File: config.mk
export PLATFORM = ihp-sg13g2
export DESIGN_NAME = bp_fpga_host_nbf_tx_arb_flat
export DESIGN_NICKNAME = d
export VERILOG_FILES = /design/src/rtl/bp_fpga_host_nbf_tx_arb_if.sv /design/src/rtl/bp_fpga_host_nbf_tx_arb.sv /design/src/flat_wrapper.sv
export SDC_FILE = /design/constraint.sdc
export NUM_CORES = 1
export LEC_CHECK = 0
export BUFFER_PORTS_ARGS = -buffer_cell sg13g2_buf_2
export CAP_MARGIN = 25
export CORE_ASPECT_RATIO = 1.75
export CORE_MARGIN = 25
export CORE_UTILIZATION = 35
export CTS_BUF_LIST = sg13g2_buf_8
export DETAILED_ROUTE_END_ITERATION = 10
export SYNTH_ARGS = -nofsm -noshare
export SYNTH_HDL_FRONTEND = slang
export SYNTH_SLANG_ARGS = --single-unit
File: constraint.sdc
create_clock -name clk_i -period 1.45 [get_ports clk_i]
set_clock_uncertainty 0.05 [all_clocks]
set_input_delay 0.0725 -clock clk_i [delete_from_list [all_inputs] [get_ports clk_i]]
set_output_delay 0.0725 -clock clk_i [all_outputs]
set_load 0.01 [all_outputs]
File: src/rtl/bp_fpga_host_nbf_tx_arb_if.sv
// Bundles the NBF packet inputs and the byte-stream output of the host
// transmit arbiter. The slave modport is the arbiter's view; the master
// modport is the view of whatever feeds packets and drains bytes.
interface bp_fpga_host_nbf_tx_arb_if #(
   parameter int num_src_p        = 2,
   parameter int nbf_addr_width_p = 40,
   parameter int nbf_data_width_p = 64
) ();
   localparam int nbf_width_lp   = 8 + nbf_addr_width_p + nbf_data_width_p;
   localparam int grant_width_lp = (num_src_p > 1) ? $clog2(num_src_p) : 1;

   logic [num_src_p*nbf_width_lp-1:0] nbf_i;
   logic [num_src_p-1:0]              nbf_v_i;
   logic [num_src_p-1:0]              nbf_ready_and_o;
   logic [7:0]                        byte_o;
   logic                              byte_v_o;
   logic                              byte_ready_and_i;
   logic                              busy_o;
   logic [grant_width_lp-1:0]         grant_src_o;

   modport master (
      output nbf_i, nbf_v_i, byte_ready_and_i,
      input  nbf_ready_and_o, byte_o, byte_v_o, busy_o, grant_src_o
   );

   modport slave (
      input  nbf_i, nbf_v_i, byte_ready_and_i,
      output nbf_ready_and_o, byte_o, byte_v_o, busy_o, grant_src_o
   );
endinterface

File: src/rtl/bp_fpga_host_nbf_tx_arb.sv
// Multi-source NBF transmit arbiter and byte serializer for the host link.
// Each source has its own small FIFO; one source has strict priority and the
// rest are served round-robin. The granted packet is shifted out LSB byte
// first (opcode, addr LSB..MSB, data LSB..MSB).
// Optional feature macro: BP_FPGA_HOST_NBF_TX_CHECKSUM_EN appends one XOR
// checksum byte after every packet.
module bp_fpga_host_nbf_tx_arb #(
   parameter int num_src_p        = 2,
   parameter int nbf_addr_width_p = 40,
   parameter int nbf_data_width_p = 64,
   parameter int fifo_els_p       = 4,
   parameter int prio_src_p       = 0
) (
   input  logic clk_i,
   input  logic reset_i,
   bp_fpga_host_nbf_tx_arb_if.slave io
);
   localparam int nbf_width_lp   = 8 + nbf_addr_width_p + nbf_data_width_p;
   localparam int nbf_bytes_lp   = nbf_width_lp / 8;
   localparam int grant_width_lp = (num_src_p > 1) ? $clog2(num_src_p) : 1;
   localparam int ptr_width_lp   = $clog2(fifo_els_p);
   localparam int cnt_width_lp   = $clog2(fifo_els_p + 1);
   localparam int idx_width_lp   = $clog2(nbf_bytes_lp + 1);

`ifdef BP_FPGA_HOST_NBF_TX_CHECKSUM_EN
   typedef enum logic [1:0] {e_idle, e_send, e_csum} state_e;
`else
   typedef enum logic [0:0] {e_idle, e_send} state_e;
`endif

   state_e                     r_state;
   state_e                     w_state_next;

   logic [num_src_p-1:0]       w_fifo_empty;
   logic [num_src_p-1:0]       w_fifo_full;
   logic [num_src_p-1:0]       w_enq;
   logic [num_src_p-1:0]       w_deq;
   logic [nbf_width_lp-1:0]    w_fifo_head [num_src_p];

   logic                       w_pick_v;
   logic [grant_width_lp-1:0]  w_pick_src;
   int                         w_scan;
   logic                       w_load;
   logic                       w_send_hs;
   logic                       w_last_byte;

   logic [nbf_width_lp-1:0]    r_shift;
   logic [idx_width_lp-1:0]    r_byte_idx;
   logic [grant_width_lp-1:0]  r_grant;
   logic [grant_width_lp-1:0]  r_rr_ptr;
`ifdef BP_FPGA_HOST_NBF_TX_CHECKSUM_EN
   logic [7:0]                 r_csum;
`endif

   genvar gi;

   // Per-source FIFOs: storage is a plain array whose head is captured by the
   // serializer shift register on grant.
   generate
      for (gi = 0; gi < num_src_p; gi++) begin : g_fifo
         logic [nbf_width_lp-1:0] r_mem [fifo_els_p];
         logic [ptr_width_lp-1:0] r_wr_ptr;
         logic [ptr_width_lp-1:0] r_rd_ptr;
         logic [cnt_width_lp-1:0] r_count;

         assign w_fifo_empty[gi]   = (r_count == '0);
         assign w_fifo_full[gi]    = (r_count == cnt_width_lp'(fifo_els_p));
         assign w_enq[gi]          = io.nbf_v_i[gi] & io.nbf_ready_and_o[gi];
         assign w_deq[gi]          = w_load & (w_pick_src == grant_width_lp'(gi));
         assign w_fifo_head[gi]    = r_mem[r_rd_ptr];

         // Write port of the packet storage
         always_ff @(posedge clk_i) begin
            if (w_enq[gi]) begin
               r_mem[r_wr_ptr] <= io.nbf_i[gi*nbf_width_lp +: nbf_width_lp];
            end
         end

         // Pointer and occupancy bookkeeping
         always_ff @(posedge clk_i) begin
            if (reset_i) begin
               r_wr_ptr <= '0;
               r_rd_ptr <= '0;
               r_count  <= '0;
            end else begin
               if (w_enq[gi]) begin
                  r_wr_ptr <= (r_wr_ptr == ptr_width_lp'(fifo_els_p - 1)) ? '0
                              : r_wr_ptr + ptr_width_lp'(1);
               end
               if (w_deq[gi]) begin
                  r_rd_ptr <= (r_rd_ptr == ptr_width_lp'(fifo_els_p - 1)) ? '0
                              : r_rd_ptr + ptr_width_lp'(1);
               end
               if (w_enq[gi] && !w_deq[gi]) begin
                  r_count <= r_count + cnt_width_lp'(1);
               end else if (!w_enq[gi] && w_deq[gi]) begin
                  r_count <= r_count - cnt_width_lp'(1);
               end
            end
         end
      end
   endgenerate

   assign io.nbf_ready_and_o = ~w_fifo_full & {num_src_p{~reset_i}};
   assign io.busy_o          = ~reset_i & ((r_state != e_idle) | ~(&w_fifo_empty));

   assign w_send_hs   = (r_state == e_send) & io.byte_ready_and_i;
   assign w_last_byte = (r_byte_idx == idx_width_lp'(nbf_bytes_lp - 1));

   // Choose the next source: priority source first, else first non-empty
   // source at or after the round-robin pointer (priority source skipped)
   always_comb begin
      w_pick_v   = 1'b0;
      w_pick_src = '0;
      w_scan     = 0;
      if (!w_fifo_empty[prio_src_p]) begin
         w_pick_v   = 1'b1;
         w_pick_src = grant_width_lp'(prio_src_p);
      end else begin
         for (int k = 0; k < num_src_p; k++) begin
            w_scan = int'(r_rr_ptr) + k;
            if (w_scan >= num_src_p) begin
               w_scan = w_scan - num_src_p;
            end
            if (!w_pick_v && (w_scan != prio_src_p) && !w_fifo_empty[w_scan]) begin
               w_pick_v   = 1'b1;
               w_pick_src = grant_width_lp'(w_scan);
            end
         end
      end
   end

   // State register
   always_ff @(posedge clk_i) begin
      if (reset_i) begin
         r_state <= e_idle;
      end else begin
         r_state <= w_state_next;
      end
   end

   // Next-state logic
   always_comb begin
      w_state_next = r_state;
      case (r_state)
         e_idle: begin
            if (w_pick_v) begin
               w_state_next = e_send;
            end
         end
         e_send: begin
            if (io.byte_ready_and_i && w_last_byte) begin
`ifdef BP_FPGA_HOST_NBF_TX_CHECKSUM_EN
               w_state_next = e_csum;
`else
               w_state_next = e_idle;
`endif
            end
         end
`ifdef BP_FPGA_HOST_NBF_TX_CHECKSUM_EN
         e_csum: begin
            if (io.byte_ready_and_i) begin
               w_state_next = e_idle;
            end
         end
`endif
         default: w_state_next = e_idle;
      endcase
   end

   // Outputs: byte stream, grant and the FIFO-dequeue/load strobe
   always_comb begin
      io.byte_v_o    = 1'b0;
      io.byte_o      = r_shift[7:0];
      io.grant_src_o = (num_src_p > 1) ? r_grant : '0;
      w_load         = 1'b0;
      case (r_state)
         e_idle: w_load = w_pick_v;
         e_send: io.byte_v_o = 1'b1;
`ifdef BP_FPGA_HOST_NBF_TX_CHECKSUM_EN
         e_csum: begin
            io.byte_v_o = 1'b1;
            io.byte_o   = r_csum;
         end
`endif
         default: io.byte_v_o = 1'b0;
      endcase
      if (reset_i) begin
         io.byte_v_o    = 1'b0;
         io.grant_src_o = '0;
         w_load         = 1'b0;
      end
   end

   // Serializer datapath: load on grant, shift one byte per handshake
   always_ff @(posedge clk_i) begin
      if (reset_i) begin
         r_shift    <= '0;
         r_byte_idx <= '0;
         r_grant    <= '0;
         r_rr_ptr   <= '0;
`ifdef BP_FPGA_HOST_NBF_TX_CHECKSUM_EN
         r_csum     <= '0;
`endif
      end else if (w_load) begin
         r_shift    <= w_fifo_head[w_pick_src];
         r_byte_idx <= '0;
         r_grant    <= w_pick_src;
`ifdef BP_FPGA_HOST_NBF_TX_CHECKSUM_EN
         r_csum     <= '0;
`endif
         if (w_pick_src != grant_width_lp'(prio_src_p)) begin
            r_rr_ptr <= (w_pick_src == grant_width_lp'(num_src_p - 1)) ? '0
                        : w_pick_src + grant_width_lp'(1);
         end
      end else if (w_send_hs) begin
         r_shift    <= r_shift >> 8;
         r_byte_idx <= r_byte_idx + idx_width_lp'(1);
`ifdef BP_FPGA_HOST_NBF_TX_CHECKSUM_EN
         r_csum     <= r_csum ^ r_shift[7:0];
`endif
      end
   end
endmodule

File: src/flat_wrapper.sv
// flat-port wrapper written by rule: the top's interface ports become plain ports
module bp_fpga_host_nbf_tx_arb_flat 
#(
   parameter int num_src_p        = 2,
   parameter int nbf_addr_width_p = 40,
   parameter int nbf_data_width_p = 64,
   parameter int fifo_els_p       = 4,
   parameter int prio_src_p       = 0
)
  (clk_i, reset_i, io_nbf_i, io_nbf_v_i, io_byte_ready_and_i, io_nbf_ready_and_o, io_byte_o, io_byte_v_o, io_busy_o, io_grant_src_o);
  bp_fpga_host_nbf_tx_arb_if #(.num_src_p(num_src_p), .nbf_addr_width_p(nbf_addr_width_p), .nbf_data_width_p(nbf_data_width_p)) io_i ();
  input  logic clk_i;
  input  logic reset_i;
  input wire logic [$bits(io_i.nbf_i)-1:0] io_nbf_i;
  input wire logic [$bits(io_i.nbf_v_i)-1:0] io_nbf_v_i;
  input wire logic [$bits(io_i.byte_ready_and_i)-1:0] io_byte_ready_and_i;
  output wire logic [$bits(io_i.nbf_ready_and_o)-1:0] io_nbf_ready_and_o;
  output wire logic [$bits(io_i.byte_o)-1:0] io_byte_o;
  output wire logic [$bits(io_i.byte_v_o)-1:0] io_byte_v_o;
  output wire logic [$bits(io_i.busy_o)-1:0] io_busy_o;
  output wire logic [$bits(io_i.grant_src_o)-1:0] io_grant_src_o;
  assign io_i.nbf_i = io_nbf_i;
  assign io_i.nbf_v_i = io_nbf_v_i;
  assign io_i.byte_ready_and_i = io_byte_ready_and_i;
  assign io_nbf_ready_and_o = io_i.nbf_ready_and_o;
  assign io_byte_o = io_i.byte_o;
  assign io_byte_v_o = io_i.byte_v_o;
  assign io_busy_o = io_i.busy_o;
  assign io_grant_src_o = io_i.grant_src_o;
  bp_fpga_host_nbf_tx_arb #(.num_src_p(num_src_p), .nbf_addr_width_p(nbf_addr_width_p), .nbf_data_width_p(nbf_data_width_p), .fifo_els_p(fifo_els_p), .prio_src_p(prio_src_p)) u_core (.clk_i(clk_i), .reset_i(reset_i), .io(io_i));
endmodule
## After elaboration in Yosys (flattened, before gate mapping)

Memories as Yosys holds them, arrays and structs flattened. A register that Yosys moved wholly into a read port is not among the register bits.
Index checks and enable logic that the tools add are counted.

- Add/sub/neg operators: 9
- Magnitude comparators: 3
- Equal/unequal tests: 7
- Multiplexer cells: 44
- Bitwise gates (word level): 14
- Reductions and logical operators: 24

Operators with widths:

| cell | count |
|---|---|
| $mux 112 | 5 |
| $lt 32x3->1 const B | 2 |
| $mux 32 | 2 |
| $reduce_bool 32->1 | 2 |
| $mux 1 | 24 |
| $mux 2 | 8 |
| $mux 3 | 4 |
| $add 2x1->2 const B | 4 |
| $eq 2x2->1 const B | 4 |
| $logic_and 1x1->1 | 8 |
| $logic_not 1->1 | 7 |
| $add 3x1->3 const B | 2 |
| $and 1x1->1 | 6 |
| $eq 3x3->1 const B | 2 |
| $logic_not 3->1 | 2 |
| $reduce_bool 2->1 | 3 |
| $sub 3x1->3 const B | 2 |
| $add 4x1->4 const B | 1 |
| $eq 4x4->1 const B | 1 |
| $not 1->1 | 4 |
| $and 2x2->2 | 1 |
| $ge 2x2->1 const B | 1 |
| $not 1->2 | 1 |
| $not 2->2 | 1 |
| 4 further kinds | 4 |

- Register bits: 132
- Memory bits (writable): 896
- Input port bits: 229
- Memories kept: 2

Memories:

| memory | depth | bits a word | rd ports | clocked after Yosys merged registers in | wr ports | line | RTL |
|---|---|---|---|---|---|---|---|
| u_core.g_fifo[0].r_mem | 4 | 112 | 1 | 1 | 1 | bp_fpga_host_nbf_tx_arb.sv:61 | `logic [nbf_width_lp-1:0] r_mem [fifo_els_p];` |
| u_core.g_fifo[1].r_mem | 4 | 112 | 1 | 1 | 1 | bp_fpga_host_nbf_tx_arb.sv:61 |  |

## Logic depth before layout (Yosys ltp)

Gate-level depths: netlist of run 1.

- Depth in word-level cells: 20
- Gate-level depth with buffers: 10

## Least setup slack after synthesis of run 1

OpenSTA, ideal clock, no wires.

- Path kind: reg-to-reg
- Start: register u_core.g_fifo[1].r_count[0]
- End: memory u_core.g_fifo[1].r_mem[1][100] (netlist bit)
- Setup time: 122 ps
- Data arrival time: 1051 ps
- Setup slack: 228 ps
- Cell stages (with the launch flop): 11
- Path buffers: 5
- Path through: dfrbpq_1 buf_8 nor2_1 a21oi_2 buf_8 nand2_1 or2_1 buf_4 buf_8 buf_8 mux2_1

- Cells in the longest elaborated chain, start to end: 6

Ends and longest elaborated chain:

| item | line | RTL |
|---|---|---|
| from (decl) | bp_fpga_host_nbf_tx_arb.sv:64 | `logic [cnt_width_lp-1:0] r_count;` |
| from (signal assigned) | bp_fpga_host_nbf_tx_arb.sv:95 | `r_count <= r_count + cnt_width_lp'(1);` |
| from (signal assigned) | bp_fpga_host_nbf_tx_arb.sv:97 | `r_count <= r_count - cnt_width_lp'(1);` |
| $eq 3x3->1 | bp_fpga_host_nbf_tx_arb.sv:67 | `assign w_fifo_full[gi] = (r_count == cnt_width_lp'(fifo_els_p));` |
| $not 2->2 | bp_fpga_host_nbf_tx_arb.sv:104 | `assign io.nbf_ready_and_o = ~w_fifo_full & {num_src_p{~reset_i}};` |
| $and 2x2->2 | bp_fpga_host_nbf_tx_arb.sv:104 |  |
| $and 1x1->1 | bp_fpga_host_nbf_tx_arb.sv:68 | `assign w_enq[gi] = io.nbf_v_i[gi] & io.nbf_ready_and_o[gi];` |
| $mux 1 | bp_fpga_host_nbf_tx_arb.sv:74 | `if (w_enq[gi]) begin` |
| $mux 1 (not written as such) | bp_fpga_host_nbf_tx_arb.sv:75 | `r_mem[r_wr_ptr] <= io.nbf_i[gi*nbf_width_lp +: nbf_width_lp];` |
| to (decl) | bp_fpga_host_nbf_tx_arb.sv:61 |  |

Every way passes these cells.

## Worst setup path after layout of run 1

- Start: input reset_i
- End: register u_core.r_shift[100]

- Cells in the longest elaborated chain, start to end: 2
- Elaborated cells on any way between the ends: 3
- Classes of those cells: 2 x mux; 1 x reduce/logical

Ends and longest elaborated chain:

| item | line | RTL |
|---|---|---|
| from (decl) | flat_wrapper.sv:13 | `input logic reset_i;` |
| $mux 1 | bp_fpga_host_nbf_tx_arb.sv:188 | `if (reset_i) begin` |
| $mux 112 / $reduce_bool 2->1 (equally long branches) | -- |  |
| to (signal assigned) | bp_fpga_host_nbf_tx_arb.sv:206 | `r_shift <= w_fifo_head[w_pick_src];` |
| to (signal assigned) | bp_fpga_host_nbf_tx_arb.sv:217 | `r_shift <= r_shift >> 8;` |
| to (decl) | bp_fpga_host_nbf_tx_arb.sv:47 | `logic [nbf_width_lp-1:0] r_shift;` |

Parallel ways exist; a longest one is shown, timed or not.
A chain may end at the register's enable or synchronous reset.

==> key figures, run 1 <==
Outcome
  – Result of the run: finished, violations left
  – Failing checks: fanout limit

Floorplan
  – Core region area: 0.242 mm^2
  – Tap Cells: 0
  – # rows: 172
  – Io pins: 242
  – Horiz. Die Dim: 424 um
  – Die Height: 704 um
  – Starting Density: 0.353
  – Total die area: 0.298 mm^2

Route
  – WL Metal4: 2.24 mm
  – Metal2 WL: 99.7 mm
  – Post-Route WL: 174 mm
  – WL/cell: 35.2 um
  – Router iterations before antenna repair: 5
  – Initial DRC Count: 1226
  – Vias per cell: 5.75
  – DR WL Metal3: 71.8 mm
  – Post-route ant nets: 0
  – DRC viols: 0
  – Routed via count: 28399

Critical path
  – Worst Setup Start Kind: input port
  – Req. time, crit path: 1.76 ns
  – Critical Path Max Stage Delay: 0.39 ns
  – Worst setup path class: input port to register
  – Most used cell, CP: buf_8
  – Nature of the critical path endpoint: register
  – Critical Path AT: 1.73 ns
  – CP Max Fanout: 8
  – Slowest cell on crit path: dlygate4sd3_1
  – CP cell instances: dlygate4sd3_1, buf_2, buf_1, nor2_2, nand3b_1, buf_8, buf_8, buf_16, o21ai_1, nor4_2

Clock tree
  – CTS sink cnt: 1032
  – Clk root buf: buf_8
  – Worst-path clk slew: 0.03 ns
  – Clock latency on the worst-skew pair: 0.48 ns
  – CTS tree: done
  – Total CTS buffers: 179
  – H-Tree Depth: 5
  – CTS max path bufs: 4

Flow run
  – MaxCap Viol Count: 0

Global routing
  – Total track usage: 0.0749
  – Grt ovf: 0
  – Largest net degree at the start of global routing: 17
  – First-pass GRT wire length: 253 mm
  – Vias in the first global route: 31513
  – Initial antenna violation count: 8

Timing
  – WHS: 0.125 ns
  – # setup viols final: 0
  – Crit share post-route: 0.984
  – Worst-Margin Slew: 0.349 ns
  – Unrepaired setup endpoints after global routing: true
  – Tmin final: 1.43 ns
  – F_max: 701 MHz
  – Pins over their slew limit: 0
  – Hold Violations, Final: 0
  – Max-fanout violation count: 1
  – Fin worst setup slack: 0.0228 ns
  – Max_slew headroom: 0.861
  – Setup TNS: 0 ns

Finish
  – N_diodes: 0
  – Most frequent cells in the layout: tiehi, dfrbpq_1, mux2_1, buf_2, buf_8
  – Final core occ: 0.438
  – Fill cells: 13736
  – Commonest non-fill, non-tap cell in the layout: tiehi
  – P&R area growth vs syn: 24.0%
  – Share of cells above drive strength 1: 0.172
  – Fin nets: 5167

Yosys
  – Simple-gate area share of the yosys netlist: 0.0587
  – Top cells by area, synth: dfrbpq_1, mux2_1, mux4_1
  – Compound-Gate Fraction of Synth Area: 0.0148
  – Avg Inst Size Synth: 27.9 um^2
  – #FFs+latches synth: 1032
  – Post-synthesis xor/xnor area fraction: 0.00254
  – Unique cell type count in the Yosys netlist: 32
  – Register area share after synthesis: 0.591
  – Yosys warnings: 1
  – Largest family of logic cells by synthesized area: multiplexers
  – Synth area leader: dfrbpq_1
  – Post-Synthesis Cells: 3067
  – Synth top area share: 0.591
  – Mux contribution to synthesized area: 0.290
  – Syn Std Cell Area: 0.0856 mm^2

Power and ir drop
  – Switching Fraction: 0.203
  – Sequential Power Share: 0.601
  – Combinational fraction of design power: 0.206
  – Lkg Pwr: 9280 nW
  – Int Pwr: 68.8 mW
  – Clock power frac: 0.193
  – Pwr/cell area: 813 mW/mm^2
  – Sw Pwr: 17.5 mW
  – Total power: 86.3 mW
  – Peak VDD IR: 18.3 mV

Placed design
  – Post-Place Worst Slack: -0.256 ns
  – Placer Congestion: 0.514
  – IO Port Bufs: 241
  – DP Wirelength: 135 mm

Min path
  – Hold Crit Class: input port to register
## power by group through the flow
stage	logic [mW]	registers, mW	clock network [mW]
after global placement	16.4	52.1	0
after global routing	19.2	52.4	18.0
after floorplan	12.9	51.0	0
after CTS	17.3	51.9	16.9
final	17.8	51.8	16.7
after detailed placement	16.6	52.3	0
## cells by family (layout without fill, tap and decap cells)
group           Yosys count  in the layout
compound gates          137            137
xor+xnor                 15             15
buf+inv                 250           1092
flops                  1032           1032
mux                    1120           1120
other cells               1           1032
simple gates            512            512
## metrics by stage
stage	cells	cell area, um^2
after floorplan	4098	93100
after global placement	4508	97200
after detailed placement	4509	97200
after CTS	4926	105000
after global routing	4940	106000
final	4940	106000
## flip-flops by register name, summed over array words and instances (netlist names), named ones only
register,count
u_core.r_state,1
u_core.g_fifo.r_rd_ptr,4
u_core.r_grant,1
u_core.g_fifo.r_count,6
u_core.g_fifo.r_mem,896
u_core.r_shift,112
u_core.r_byte_idx,4
u_core.g_fifo.r_wr_ptr,4
## timing repair
item / 4_1_cts / 5_1_grt
endpoints found under the hold margin: 914 / 0
gates resized for setup: 18 / 88
setup buffers: 5 / 14
pin swaps: 5 / 27
hold buffers: 229 / 0
setup endpoints to repair: 83 / 208
## cells in the mapped netlist
| master | count |
|---|---|
| and2_1 | 3 |
| buf_16 | 7 |
| inv_1 | 2 |
| nor2_1 | 164 |
| nor2_2 | 60 |
| nand2_1 | 10 |
| nand2b_1 | 11 |
| nor4_2 | 33 |
| buf_8 | 69 |
| tiehi | 1 |
| xor2_1 | 6 |
| mux4_1 | 224 |
| buf_2 | 47 |
| nor2b_1 | 14 |
| mux2_1 | 896 |
| or3_1 | 2 |
| a21oi_1 | 19 |
| nor3_2 | 1 |
| a21oi_2 | 3 |
| or2_1 | 114 |
| xnor2_1 | 9 |
| nand3_1 | 5 |
| nand4_1 | 1 |
| buf_1 | 64 |
| and4_1 | 1 |
| a21o_1 | 1 |
| nor3_1 | 16 |
| buf_4 | 61 |
| nand3b_1 | 4 |
| o21ai_1 | 114 |
| nor4_1 | 73 |
| dfrbpq_1 | 1032 |
## critical path, delay by kind of cell
| kind | cells | cell delay (ns) |
|---|---|---|
| AOI/OAI and AO/OA | 1 | 0.23 |
| buffers and inverters | 6 | 1.02 |
| and+or+nand+nor | 3 | 0.41 |
## metal layers
layer,global-route usage,up-vias,part of all wire
Metal3,0.113,276,0.41
Metal5,0,-,0.00074
Metal4,0.000613,14,0.013
Metal2,0.194,13054,0.57
Metal1,-,15055,-
## path summary, 6_finish.rpt
kind                                            start  depth (start not counted)                                        to  slack, ns
min reg2reg           u_core.r_shift[74]$_SDFFE_PP0P_                          2           u_core.r_shift[74]$_SDFFE_PP0P_       0.26
max reg2reg  u_core.g_fifo[0].r_count[0]$_SDFFE_PP0P_                          8  u_core.g_fifo[0].r_mem[3][102]$_DFFE_PP_       0.02
min                                      io_nbf_i[88]                          3   u_core.g_fifo[0].r_mem[3][88]$_DFFE_PP_       0.13
max                                           reset_i                         10          u_core.r_shift[100]$_SDFFE_PP0P_       0.02
## layout make-up
class                           instances  area, um^2  share of cell area
Clock inverter                          2        25.4            0.000239
Multi-Input combinational cell       1784       31500               0.297
Sequential cell                      1032       50600               0.477
Tie cell                             1032        7490              0.0706
Timing Repair Buffer                  907       12200               0.115
Clock buffer                          181        4270              0.0402
Inverter                                2        10.9            0.000103
Note: power is estimated with default switching activity, not from simulation.
==> inputs of run 2 (changes only) <==
--- a/config.mk
+++ b/config.mk
@@ -7,11 +7,14 @@
 export LEC_CHECK = 0
 export BUFFER_PORTS_ARGS = -buffer_cell sg13g2_buf_2
 export CAP_MARGIN = 25
+export CELL_PAD_IN_SITES_DETAIL_PLACEMENT = 0
+export CELL_PAD_IN_SITES_GLOBAL_PLACEMENT = 1
 export CORE_ASPECT_RATIO = 1.75
 export CORE_MARGIN = 25
 export CORE_UTILIZATION = 35
 export CTS_BUF_LIST = sg13g2_buf_8
 export DETAILED_ROUTE_END_ITERATION = 10
+export PLACE_DENSITY = 0.68
 export SYNTH_ARGS = -nofsm -noshare
 export SYNTH_HDL_FRONTEND = slang
 export SYNTH_SLANG_ARGS = --single-unit
==> key figures, run 2 (same netlist as run 1, synthesis figures left out) <==
Clock tree
  – Clk root buf: buf_8 (unchanged)
  – CTS sink cnt: 1032 (unchanged)
  – H-Tree Depth: 5 (unchanged)
  – Worst-path clk slew: 0.04 ns (was 0.03 ns)
  – Total CTS buffers: 179 (unchanged)
  – CTS tree: done (unchanged)
  – Clock latency on the worst-skew pair: 0.49 ns (was 0.48 ns)
  – CTS max path bufs: 4 (unchanged)

Timing
  – Max-fanout violation count: 1 (unchanged)
  – Hold Violations, Final: 0 (unchanged)
  – Unrepaired setup endpoints after global routing: true (unchanged)
  – Tmin final: 1.41 ns (was 1.43 ns)
  – # setup viols final: 0 (unchanged)
  – Max_slew headroom: 0.881 (was 0.861)
  – Pins over their slew limit: 0 (unchanged)
  – Worst-Margin Slew: 0.297 ns (was 0.349 ns)
  – F_max: 710 MHz (was 701 MHz)
  – Crit share post-route: 0.971 (was 0.984)

Finish
  – Commonest non-fill, non-tap cell in the layout: tiehi (unchanged)
  – Register area: 0.0506 mm^2 (about the same)
  – Final Non-Filler Cells: 4982 (was 4940)
  – Max reg flops: 896 (unchanged)
  – Fill cells: 13760 (was 13736)
  – Top reg by flops: u_core.g_fifo.r_mem (unchanged)
  – Most frequent cells in the layout: tiehi, dfrbpq_1, mux2_1, buf_2, buf_8 (unchanged)
  – Fin nets: 5206 (was 5167)
  – P&R area growth vs syn: 24.6% (was 24.0%)
  – Multi-input gate area: 0.0314 mm^2 (was 0.0315 mm^2)
  – Biggest regs: u_core.g_fifo.r_mem (896), u_core.r_shift (112), u_core.g_fifo.r_count (6) (unchanged)
  – Share of cells above drive strength 1: 0.168 (was 0.172)

Route
  – Vias per cell: 5.69 (was 5.75)
  – Router iterations before antenna repair: 4 (was 5)
  – Routed via count: 28362 (was 28399)
  – WL/cell: 35.1 um (was 35.2 um)
  – DRC viols: 0 (unchanged)
  – Post-Route WL: 175 mm (was 174 mm)
  – Initial DRC Count: 1141 (was 1226)
  – Post-route ant nets: 0 (unchanged)

Critical path
  – CP Max Fanout: 8 (unchanged)
  – R2r endpoint: u_core.g_fifo[0].r_mem[2][83]$_DFFE_PP_ (was u_core.g_fifo[0].r_mem[3][102]$_DFFE_PP_)
  – CP cell instances: nor2_1, a21oi_2, nand3b_1, buf_4, buf_8, buf_4, buf_1, mux2_1 (was dlygate4sd3_1, buf_2, buf_1, nor2_2, nand3b_1, buf_8, buf_8, buf_16, o21ai_1, nor4_2)
  – Nature of the critical path endpoint: register (unchanged)
  – Critical Path AT: 1.71 ns (was 1.73 ns)
  – R2r worst-path depth: 8 (unchanged)
  – Most used cell, CP: buf_4 (was buf_8)
  – Setup slack, reg-to-reg: 0.04 ns (was 0.02 ns)
  – Req. time, crit path: 1.76 ns (about the same)
  – Critical Path Max Stage Delay: 0.20 ns (was 0.39 ns)
  – Crit path max-delay family: buffers and inverters (unchanged)
  – Critical R2R Launch: u_core.g_fifo[0].r_count[0]$_SDFFE_PP0P_ (unchanged)
  – Slowest cell on crit path: dfrbpq_2 (was dlygate4sd3_1)
  – Worst setup path class: register to register (was input port to register)
  – Worst Setup Start Kind: register (was input port)
  – Buf/Inv on CP: 4 (was 6)

Floorplan
  – Core region area: 0.242 mm^2 (unchanged)
  – Starting Density: 0.353 (unchanged)
  – Tap Cells: 0 (unchanged)
  – Horiz. Die Dim: 424 um (unchanged)
  – # rows: 172 (unchanged)
  – Die Height: 704 um (unchanged)
  – Io pins: 242 (unchanged)
  – Total die area: 0.298 mm^2 (unchanged)

Min path
  – Hold Path End: u_core.g_fifo[0].r_mem[0][99]$_DFFE_PP_ (was u_core.g_fifo[0].r_mem[3][88]$_DFFE_PP_)
  – Min-delay src: io_nbf_i[99] (was io_nbf_i[88])
  – Hold Path Depth: 3 (unchanged)
  – Hold Crit Class: input port to register (unchanged)

Global routing
  – Initial antenna violation count: 8 (unchanged)
  – Vias in the first global route: 31685 (was 31513)
  – Grt ovf: 0 (unchanged)
  – First-pass GRT wire length: 255 mm (was 253 mm)
  – Total track usage: 0.0757 (was 0.0749)
  – Largest net degree at the start of global routing: 17 (unchanged)

Flow run
  – MaxCap Viol Count: 0 (unchanged)

Placed design
  – Cells after DPL: 4533 (was 4509)
  – DP Wirelength: 136 mm (was 135 mm)
  – Placer Congestion: 0.514 (about the same)
  – IO Port Bufs: 241 (unchanged)

Power and ir drop
  – Lkg Pwr: 9250 nW (was 9280 nW)
  – Pwr/cell area: 807 mW/mm^2 (was 813 mW/mm^2)
  – Peak VDD IR: 9.91 mV (was 18.3 mV)
  – Total power: 86.0 mW (was 86.3 mW)

Outcome
  – Failing checks: fanout limit (unchanged)
  – Result of the run: finished, violations left (unchanged)
[run 2: changes by cell type in the layout (fill, tap and decap cells not counted), moves of 2 or more]
cell	change
or2_1	+2
nor4_2	-12
nor4_1	+12
buf_1	+17
or2_2	-2
buf_2	-17
dlygate4sd3_1	+26
buf_4	+3
buf_8	+13
buf_16	-2
[run 2: where the power goes]
| part | internal (mW) | total (mW) | switching (mW) |
|---|---|---|---|
| combinational | 10.4 | 17.3 | 6.98 |
| sequential | 49.0 | 51.8 | 2.88 |
| clock | 9.28 | 16.9 | 7.57 |
[run 2: what timing repair did]
| action | in CTS | in global routing |
|---|---|---|
| gates resized for setup | 13 | 57 |
| hold buffers | 232 | 23 |
| setup buffers | 2 | 9 |
| pin swaps | 2 | 8 |
| cloned | 0 | 0 |
| endpoints found under the setup margin | 112 | 418 |
| endpoints found under the hold margin | 916 | 47 |
[run 2: worst reg2reg max path: stages, from the launching register on]
cell,delay [ns]
dfrbpq_2,0.20
nor2_1,0.17
a21oi_2,0.12
nand3b_1,0.06
buf_4,0.11
buf_8,0.09
buf_4,0.14
buf_1,0.15
mux2_1,0.18
[run 2: cell type report]
class	count	share of cell area
timing repair buffer	946	0.121
tie	1032	0.0702
inverter	2	0.000102
sequential	1032	0.474
antenna	1	0.0000510
clock inverter	3	0.000187
clock buffer	182	0.0403
multi-input combinational	1784	0.294
[run 2: routing by layer]
layer	global-route usage	part of all wire	vias to the layer above	wire [um]
Metal5	0	0.00048	-	84
Metal4	0.000376	0.0073	11	1270
Metal3	0.114	0.41	181	71900
Metal2	0.196	0.58	13018	102000
Metal1	-	-	15152	-
[run 2: how the worst max path moves through the flow]
stage	startpoint	to	slack, ns	cells past startpoint
after floorplan	u_core.g_fifo[1].r_count[0]$_SDFFE_PP0P_	u_core.g_fifo[1].r_mem[1][100]$_DFFE_PP_	0.23	10
after global placement	u_core.g_fifo[0].r_count[0]$_SDFFE_PP0P_	u_core.r_shift[65]$_SDFFE_PP0P_	-0.04	7
after detailed placement	u_core.g_fifo[0].r_count[0]$_SDFFE_PP0P_	u_core.r_shift[65]$_SDFFE_PP0P_	-0.08	7
after CTS	u_core.g_fifo[0].r_count[0]$_SDFFE_PP0P_	io_busy_o	-0.04	5
after global routing	u_core.g_fifo[0].r_count[2]$_SDFFE_PP0P_	io_busy_o	-0.12	5
final	u_core.g_fifo[0].r_count[0]$_SDFFE_PP0P_	u_core.g_fifo[0].r_mem[2][83]$_DFFE_PP_	0.04	8
[run 2: metrics by stage]
stage | area [um^2] | utilization | TNS, ns | hold WS (ns) | setup WS [ns]
finish | 107000 | 0.440 | 0 | 0.129 | 0.0413
global route | 107000 | 0.440 | -0.687 | 0.00125 | -0.123
CTS | 106000 | 0.436 | -0.0974 | 0.00174 | -0.0409
detailed placement | 97700 | 0.403 | -0.875 | 0.232 | -0.0761
global placement | 97600 | 0.403 | -0.403 | 0.230 | -0.0360
floorplan | 93100 | - | 0 | 0.152 | 0.228
==> inputs of run 3 (changes only) <==
--- a/config.mk
+++ b/config.mk
@@ -14,7 +14,8 @@
 export CORE_UTILIZATION = 35
 export CTS_BUF_LIST = sg13g2_buf_8
 export DETAILED_ROUTE_END_ITERATION = 10
-export PLACE_DENSITY = 0.68
+export PLACE_DENSITY = 0.61
+export SLEW_MARGIN = 40
 export SYNTH_ARGS = -nofsm -noshare
 export SYNTH_HDL_FRONTEND = slang
 export SYNTH_SLANG_ARGS = --single-unit
==> key figures, run 3 (same netlist as run 1, synthesis figures left out) <==
Outcome
  – Result of the run: finished, violations left (unchanged)
  – Failing checks: fanout limit (unchanged)

Power and ir drop
  – Switching Fraction: 0.205 (was 0.203)
  – Pwr/cell area: 811 mW/mm^2 (was 807 mW/mm^2)
  – Peak VDD IR: 14.6 mV (was 9.91 mV)
  – Combinational fraction of design power: 0.205 (was 0.202)
  – Total power: 86.4 mW (was 86.0 mW)
  – Lkg Pwr: 9260 nW (was 9250 nW)
  – Clock power frac: 0.195 (was 0.196)
  – Sw Pwr: 17.7 mW (was 17.4 mW)
  – Sequential Power Share: 0.600 (was 0.602)
  – Int Pwr: 68.6 mW (about the same)

Route
  – DR WL Metal3: 74.1 mm (was 71.9 mm)
  – DRC viols: 0 (unchanged)
  – Vias per cell: 5.67 (was 5.69)
  – WL Metal4: 1.22 mm (was 1.27 mm)
  – Router iterations before antenna repair: 5 (was 4)
  – Initial DRC Count: 1136 (was 1141)
  – Routed via count: 28158 (was 28362)
  – Metal2 WL: 105 mm (was 102 mm)
  – Post-Route WL: 181 mm (was 175 mm)
  – WL/cell: 36.4 um (was 35.1 um)
  – Post-route ant nets: 0 (unchanged)

Finish
  – Max reg flops: 896 (unchanged)
  – Share of cells above drive strength 1: 0.168 (about the same)
  – Fill cells: 13771 (was 13760)
  – Most frequent cells in the layout: tiehi, dfrbpq_1, mux2_1, buf_2, buf_8 (unchanged)
  – P&R area growth vs syn: 24.4% (was 24.6%)
  – Fin nets: 5186 (was 5206)
  – Commonest non-fill, non-tap cell in the layout: tiehi (unchanged)
  – Top reg by flops: u_core.g_fifo.r_mem (unchanged)
  – Biggest regs: u_core.g_fifo.r_mem (896), u_core.r_shift (112), u_core.g_fifo.r_count (6) (unchanged)

Critical path
  – Critical R2R Launch: u_core.g_fifo[0].r_count[0]$_SDFFE_PP0P_ (unchanged)
  – Slowest cell on crit path: dfrbpq_2 (unchanged)
  – Nature of the critical path endpoint: register (unchanged)
  – Worst Setup Start Kind: register (unchanged)
  – Setup slack, reg-to-reg: 0.05 ns (was 0.04 ns)
  – Critical Path Max Stage Delay: 0.20 ns (about the same)
  – R2r endpoint: u_core.g_fifo[0].r_mem[3][10]$_DFFE_PP_ (was u_core.g_fifo[0].r_mem[2][83]$_DFFE_PP_)
  – Worst setup path class: register to register (unchanged)
  – Req. time, crit path: 1.76 ns (about the same)
  – Critical Path AT: 1.70 ns (was 1.71 ns)
  – Crit path launch: u_core.g_fifo[0].r_count[0]$_SDFFE_PP0P_ (unchanged)
  – CP Max Fanout: 8 (unchanged)
  – Crit path capture: u_core.g_fifo[0].r_mem[3][10]$_DFFE_PP_ (was u_core.g_fifo[0].r_mem[2][83]$_DFFE_PP_)
  – Most used cell, CP: buf_8 (was buf_4)
  – R2r worst-path depth: 8 (unchanged)
  – CP cell instances: nor2_1, a21oi_1, buf_1, nand2_1, buf_8, buf_2, buf_8, mux2_1 (was nor2_1, a21oi_2, nand3b_1, buf_4, buf_8, buf_4, buf_1, mux2_1)

Clock tree
  – Worst-path clk slew: 0.04 ns (about the same)
  – Clock latency on the worst-skew pair: 0.48 ns (was 0.49 ns)
  – Clk root buf: buf_8 (unchanged)
  – CTS tree: done (unchanged)
  – H-Tree Depth: 5 (unchanged)
  – Total CTS buffers: 179 (unchanged)
  – CTS sink cnt: 1032 (unchanged)
  – CTS max path bufs: 4 (unchanged)

Flow run
  – MaxCap Viol Count: 0 (unchanged)

Placed design
  – DP Wirelength: 141 mm (was 136 mm)
  – Placer Congestion: 0.522 (was 0.514)
  – IO Port Bufs: 241 (unchanged)

Global routing
  – Vias in the first global route: 31188 (was 31685)
  – Total track usage: 0.0782 (was 0.0757)
  – First-pass GRT wire length: 260 mm (was 255 mm)
  – Initial antenna violation count: 5 (was 8)
  – Grt ovf: 0 (unchanged)
  – Largest net degree at the start of global routing: 17 (unchanged)

Min path
  – Min-delay src: reset_i (was io_nbf_i[99])
  – Hold Crit Class: input port to register (unchanged)

Floorplan
  – # rows: 172 (unchanged)
  – Tap Cells: 0 (unchanged)
  – Total die area: 0.298 mm^2 (unchanged)
  – Core region area: 0.242 mm^2 (unchanged)
  – Die Height: 704 um (unchanged)
  – Horiz. Die Dim: 424 um (unchanged)
  – Io pins: 242 (unchanged)
  – Starting Density: 0.353 (unchanged)

Timing
  – # setup viols final: 0 (unchanged)
  – Setup TNS: 0 ns (unchanged)
  – Pins over their slew limit: 0 (unchanged)
  – Max_slew headroom: 0.881 (about the same)
  – Unrepaired setup endpoints after global routing: true (unchanged)
  – Worst-Margin Slew: 0.297 ns (about the same)
  – Max-fanout violation count: 2 (was 1)
  – Crit share post-route: 0.963 (was 0.971)
  – Hold Violations, Final: 0 (unchanged)
  – Tmin final: 1.40 ns (was 1.41 ns)
  – F_max: 716 MHz (was 710 MHz)
[run 3: cell count changes in the layout (fill, tap and decap cells not counted), sizes merged]
cell,change
antennanp,+2
dlygate4sd3,-20
buf,-1
[run 3: timing repair]
action,in CTS,in global routing
pin swaps,2,17
endpoints found under the hold margin,920,8
setup endpoints to repair,85,395
resized for setup,17,54
hold buffers,231,4
setup buffers,8,6
[run 3: critical path, delay by kind of cell (launching register included)]
| family | cells | cell delay (ns) |
|---|---|---|
| DFF | 1 | 0.20 |
| buffers and inverters | 4 | 0.50 |
| and+or+nand+nor | 2 | 0.24 |
| muxes | 1 | 0.16 |
| AOI/OAI and AO/OA | 1 | 0.12 |
[run 3: area by class of cell]
type,count,area [um^2],share of cell area
flip-flops and latches,1032,50600,0.475
multi-input cells,1784,31400,0.295
repair buffers,926,12700,0.120
tie cells,1032,7490,0.0703
clock buffers,181,4270,0.0401
clock inverters,3,29.0,0.000273
diodes,3,16.3,0.000153
inverters,2,10.9,0.000102
[run 3: how the worst min path moves through the flow]
| stage | endpoint | cells after the start | slack (ns) |
|---|---|---|---|
| after floorplan | u_core.g_fifo[0].r_mem[0][100]$_DFFE_PP_ | 1 | 0.15 |
| after CTS | u_core.g_fifo[1].r_wr_ptr[1]$_SDFFE_PP0P_ | 4 | 0.0008 |
| after global placement | u_core.g_fifo[0].r_mem[2][80]$_DFFE_PP_ | 2 | 0.24 |
| after detailed placement | u_core.g_fifo[0].r_mem[0][94]$_DFFE_PP_ | 2 | 0.24 |
| final | u_core.g_fifo[1].r_wr_ptr[1]$_SDFFE_PP0P_ | 4 | 0.1 |
| after global routing | u_core.g_fifo[0].r_mem[1][99]$_DFFE_PP_ | 3 | 0.0001 |
[run 3: stage by stage]
step | setup WS, ns | hold WS, ns | cells | utilization | instance area [um^2]
2_1_floorplan | 0.228 | 0.152 | 4098 | - | 93100
3_3_place_gp | -0.110 | 0.242 | 4528 | 0.403 | 97800
3_5_place_dp | -0.284 | 0.242 | 4529 | 0.403 | 97800
4_1_cts | -0.0124 | 0.000829 | 4951 | 0.437 | 106000
5_1_grt | -0.0864 | 0.000145 | 4962 | 0.439 | 106000
6_report | 0.0537 | 0.0998 | 4963 | 0.439 | 106000
[run 3: power groups by stage]
stage / clock (mW) / sequential, mW / combinational [mW]
detailed placement: 0 / 52.3 / 17.0
global route: 18.2 / 52.4 / 19.2
global placement: 0 / 52.2 / 16.9
floorplan: 0 / 51.0 / 12.9
finish: 16.9 / 51.8 / 17.7
CTS: 17.2 / 51.9 / 17.7
[run 3: per-layer routing]
metal | GRT usage | share of wire
Metal3 | 0.117 | 0.41
Metal5 | 0 | 0.00040
Metal2 | 0.204 | 0.58
Metal4 | 0 | 0.0068
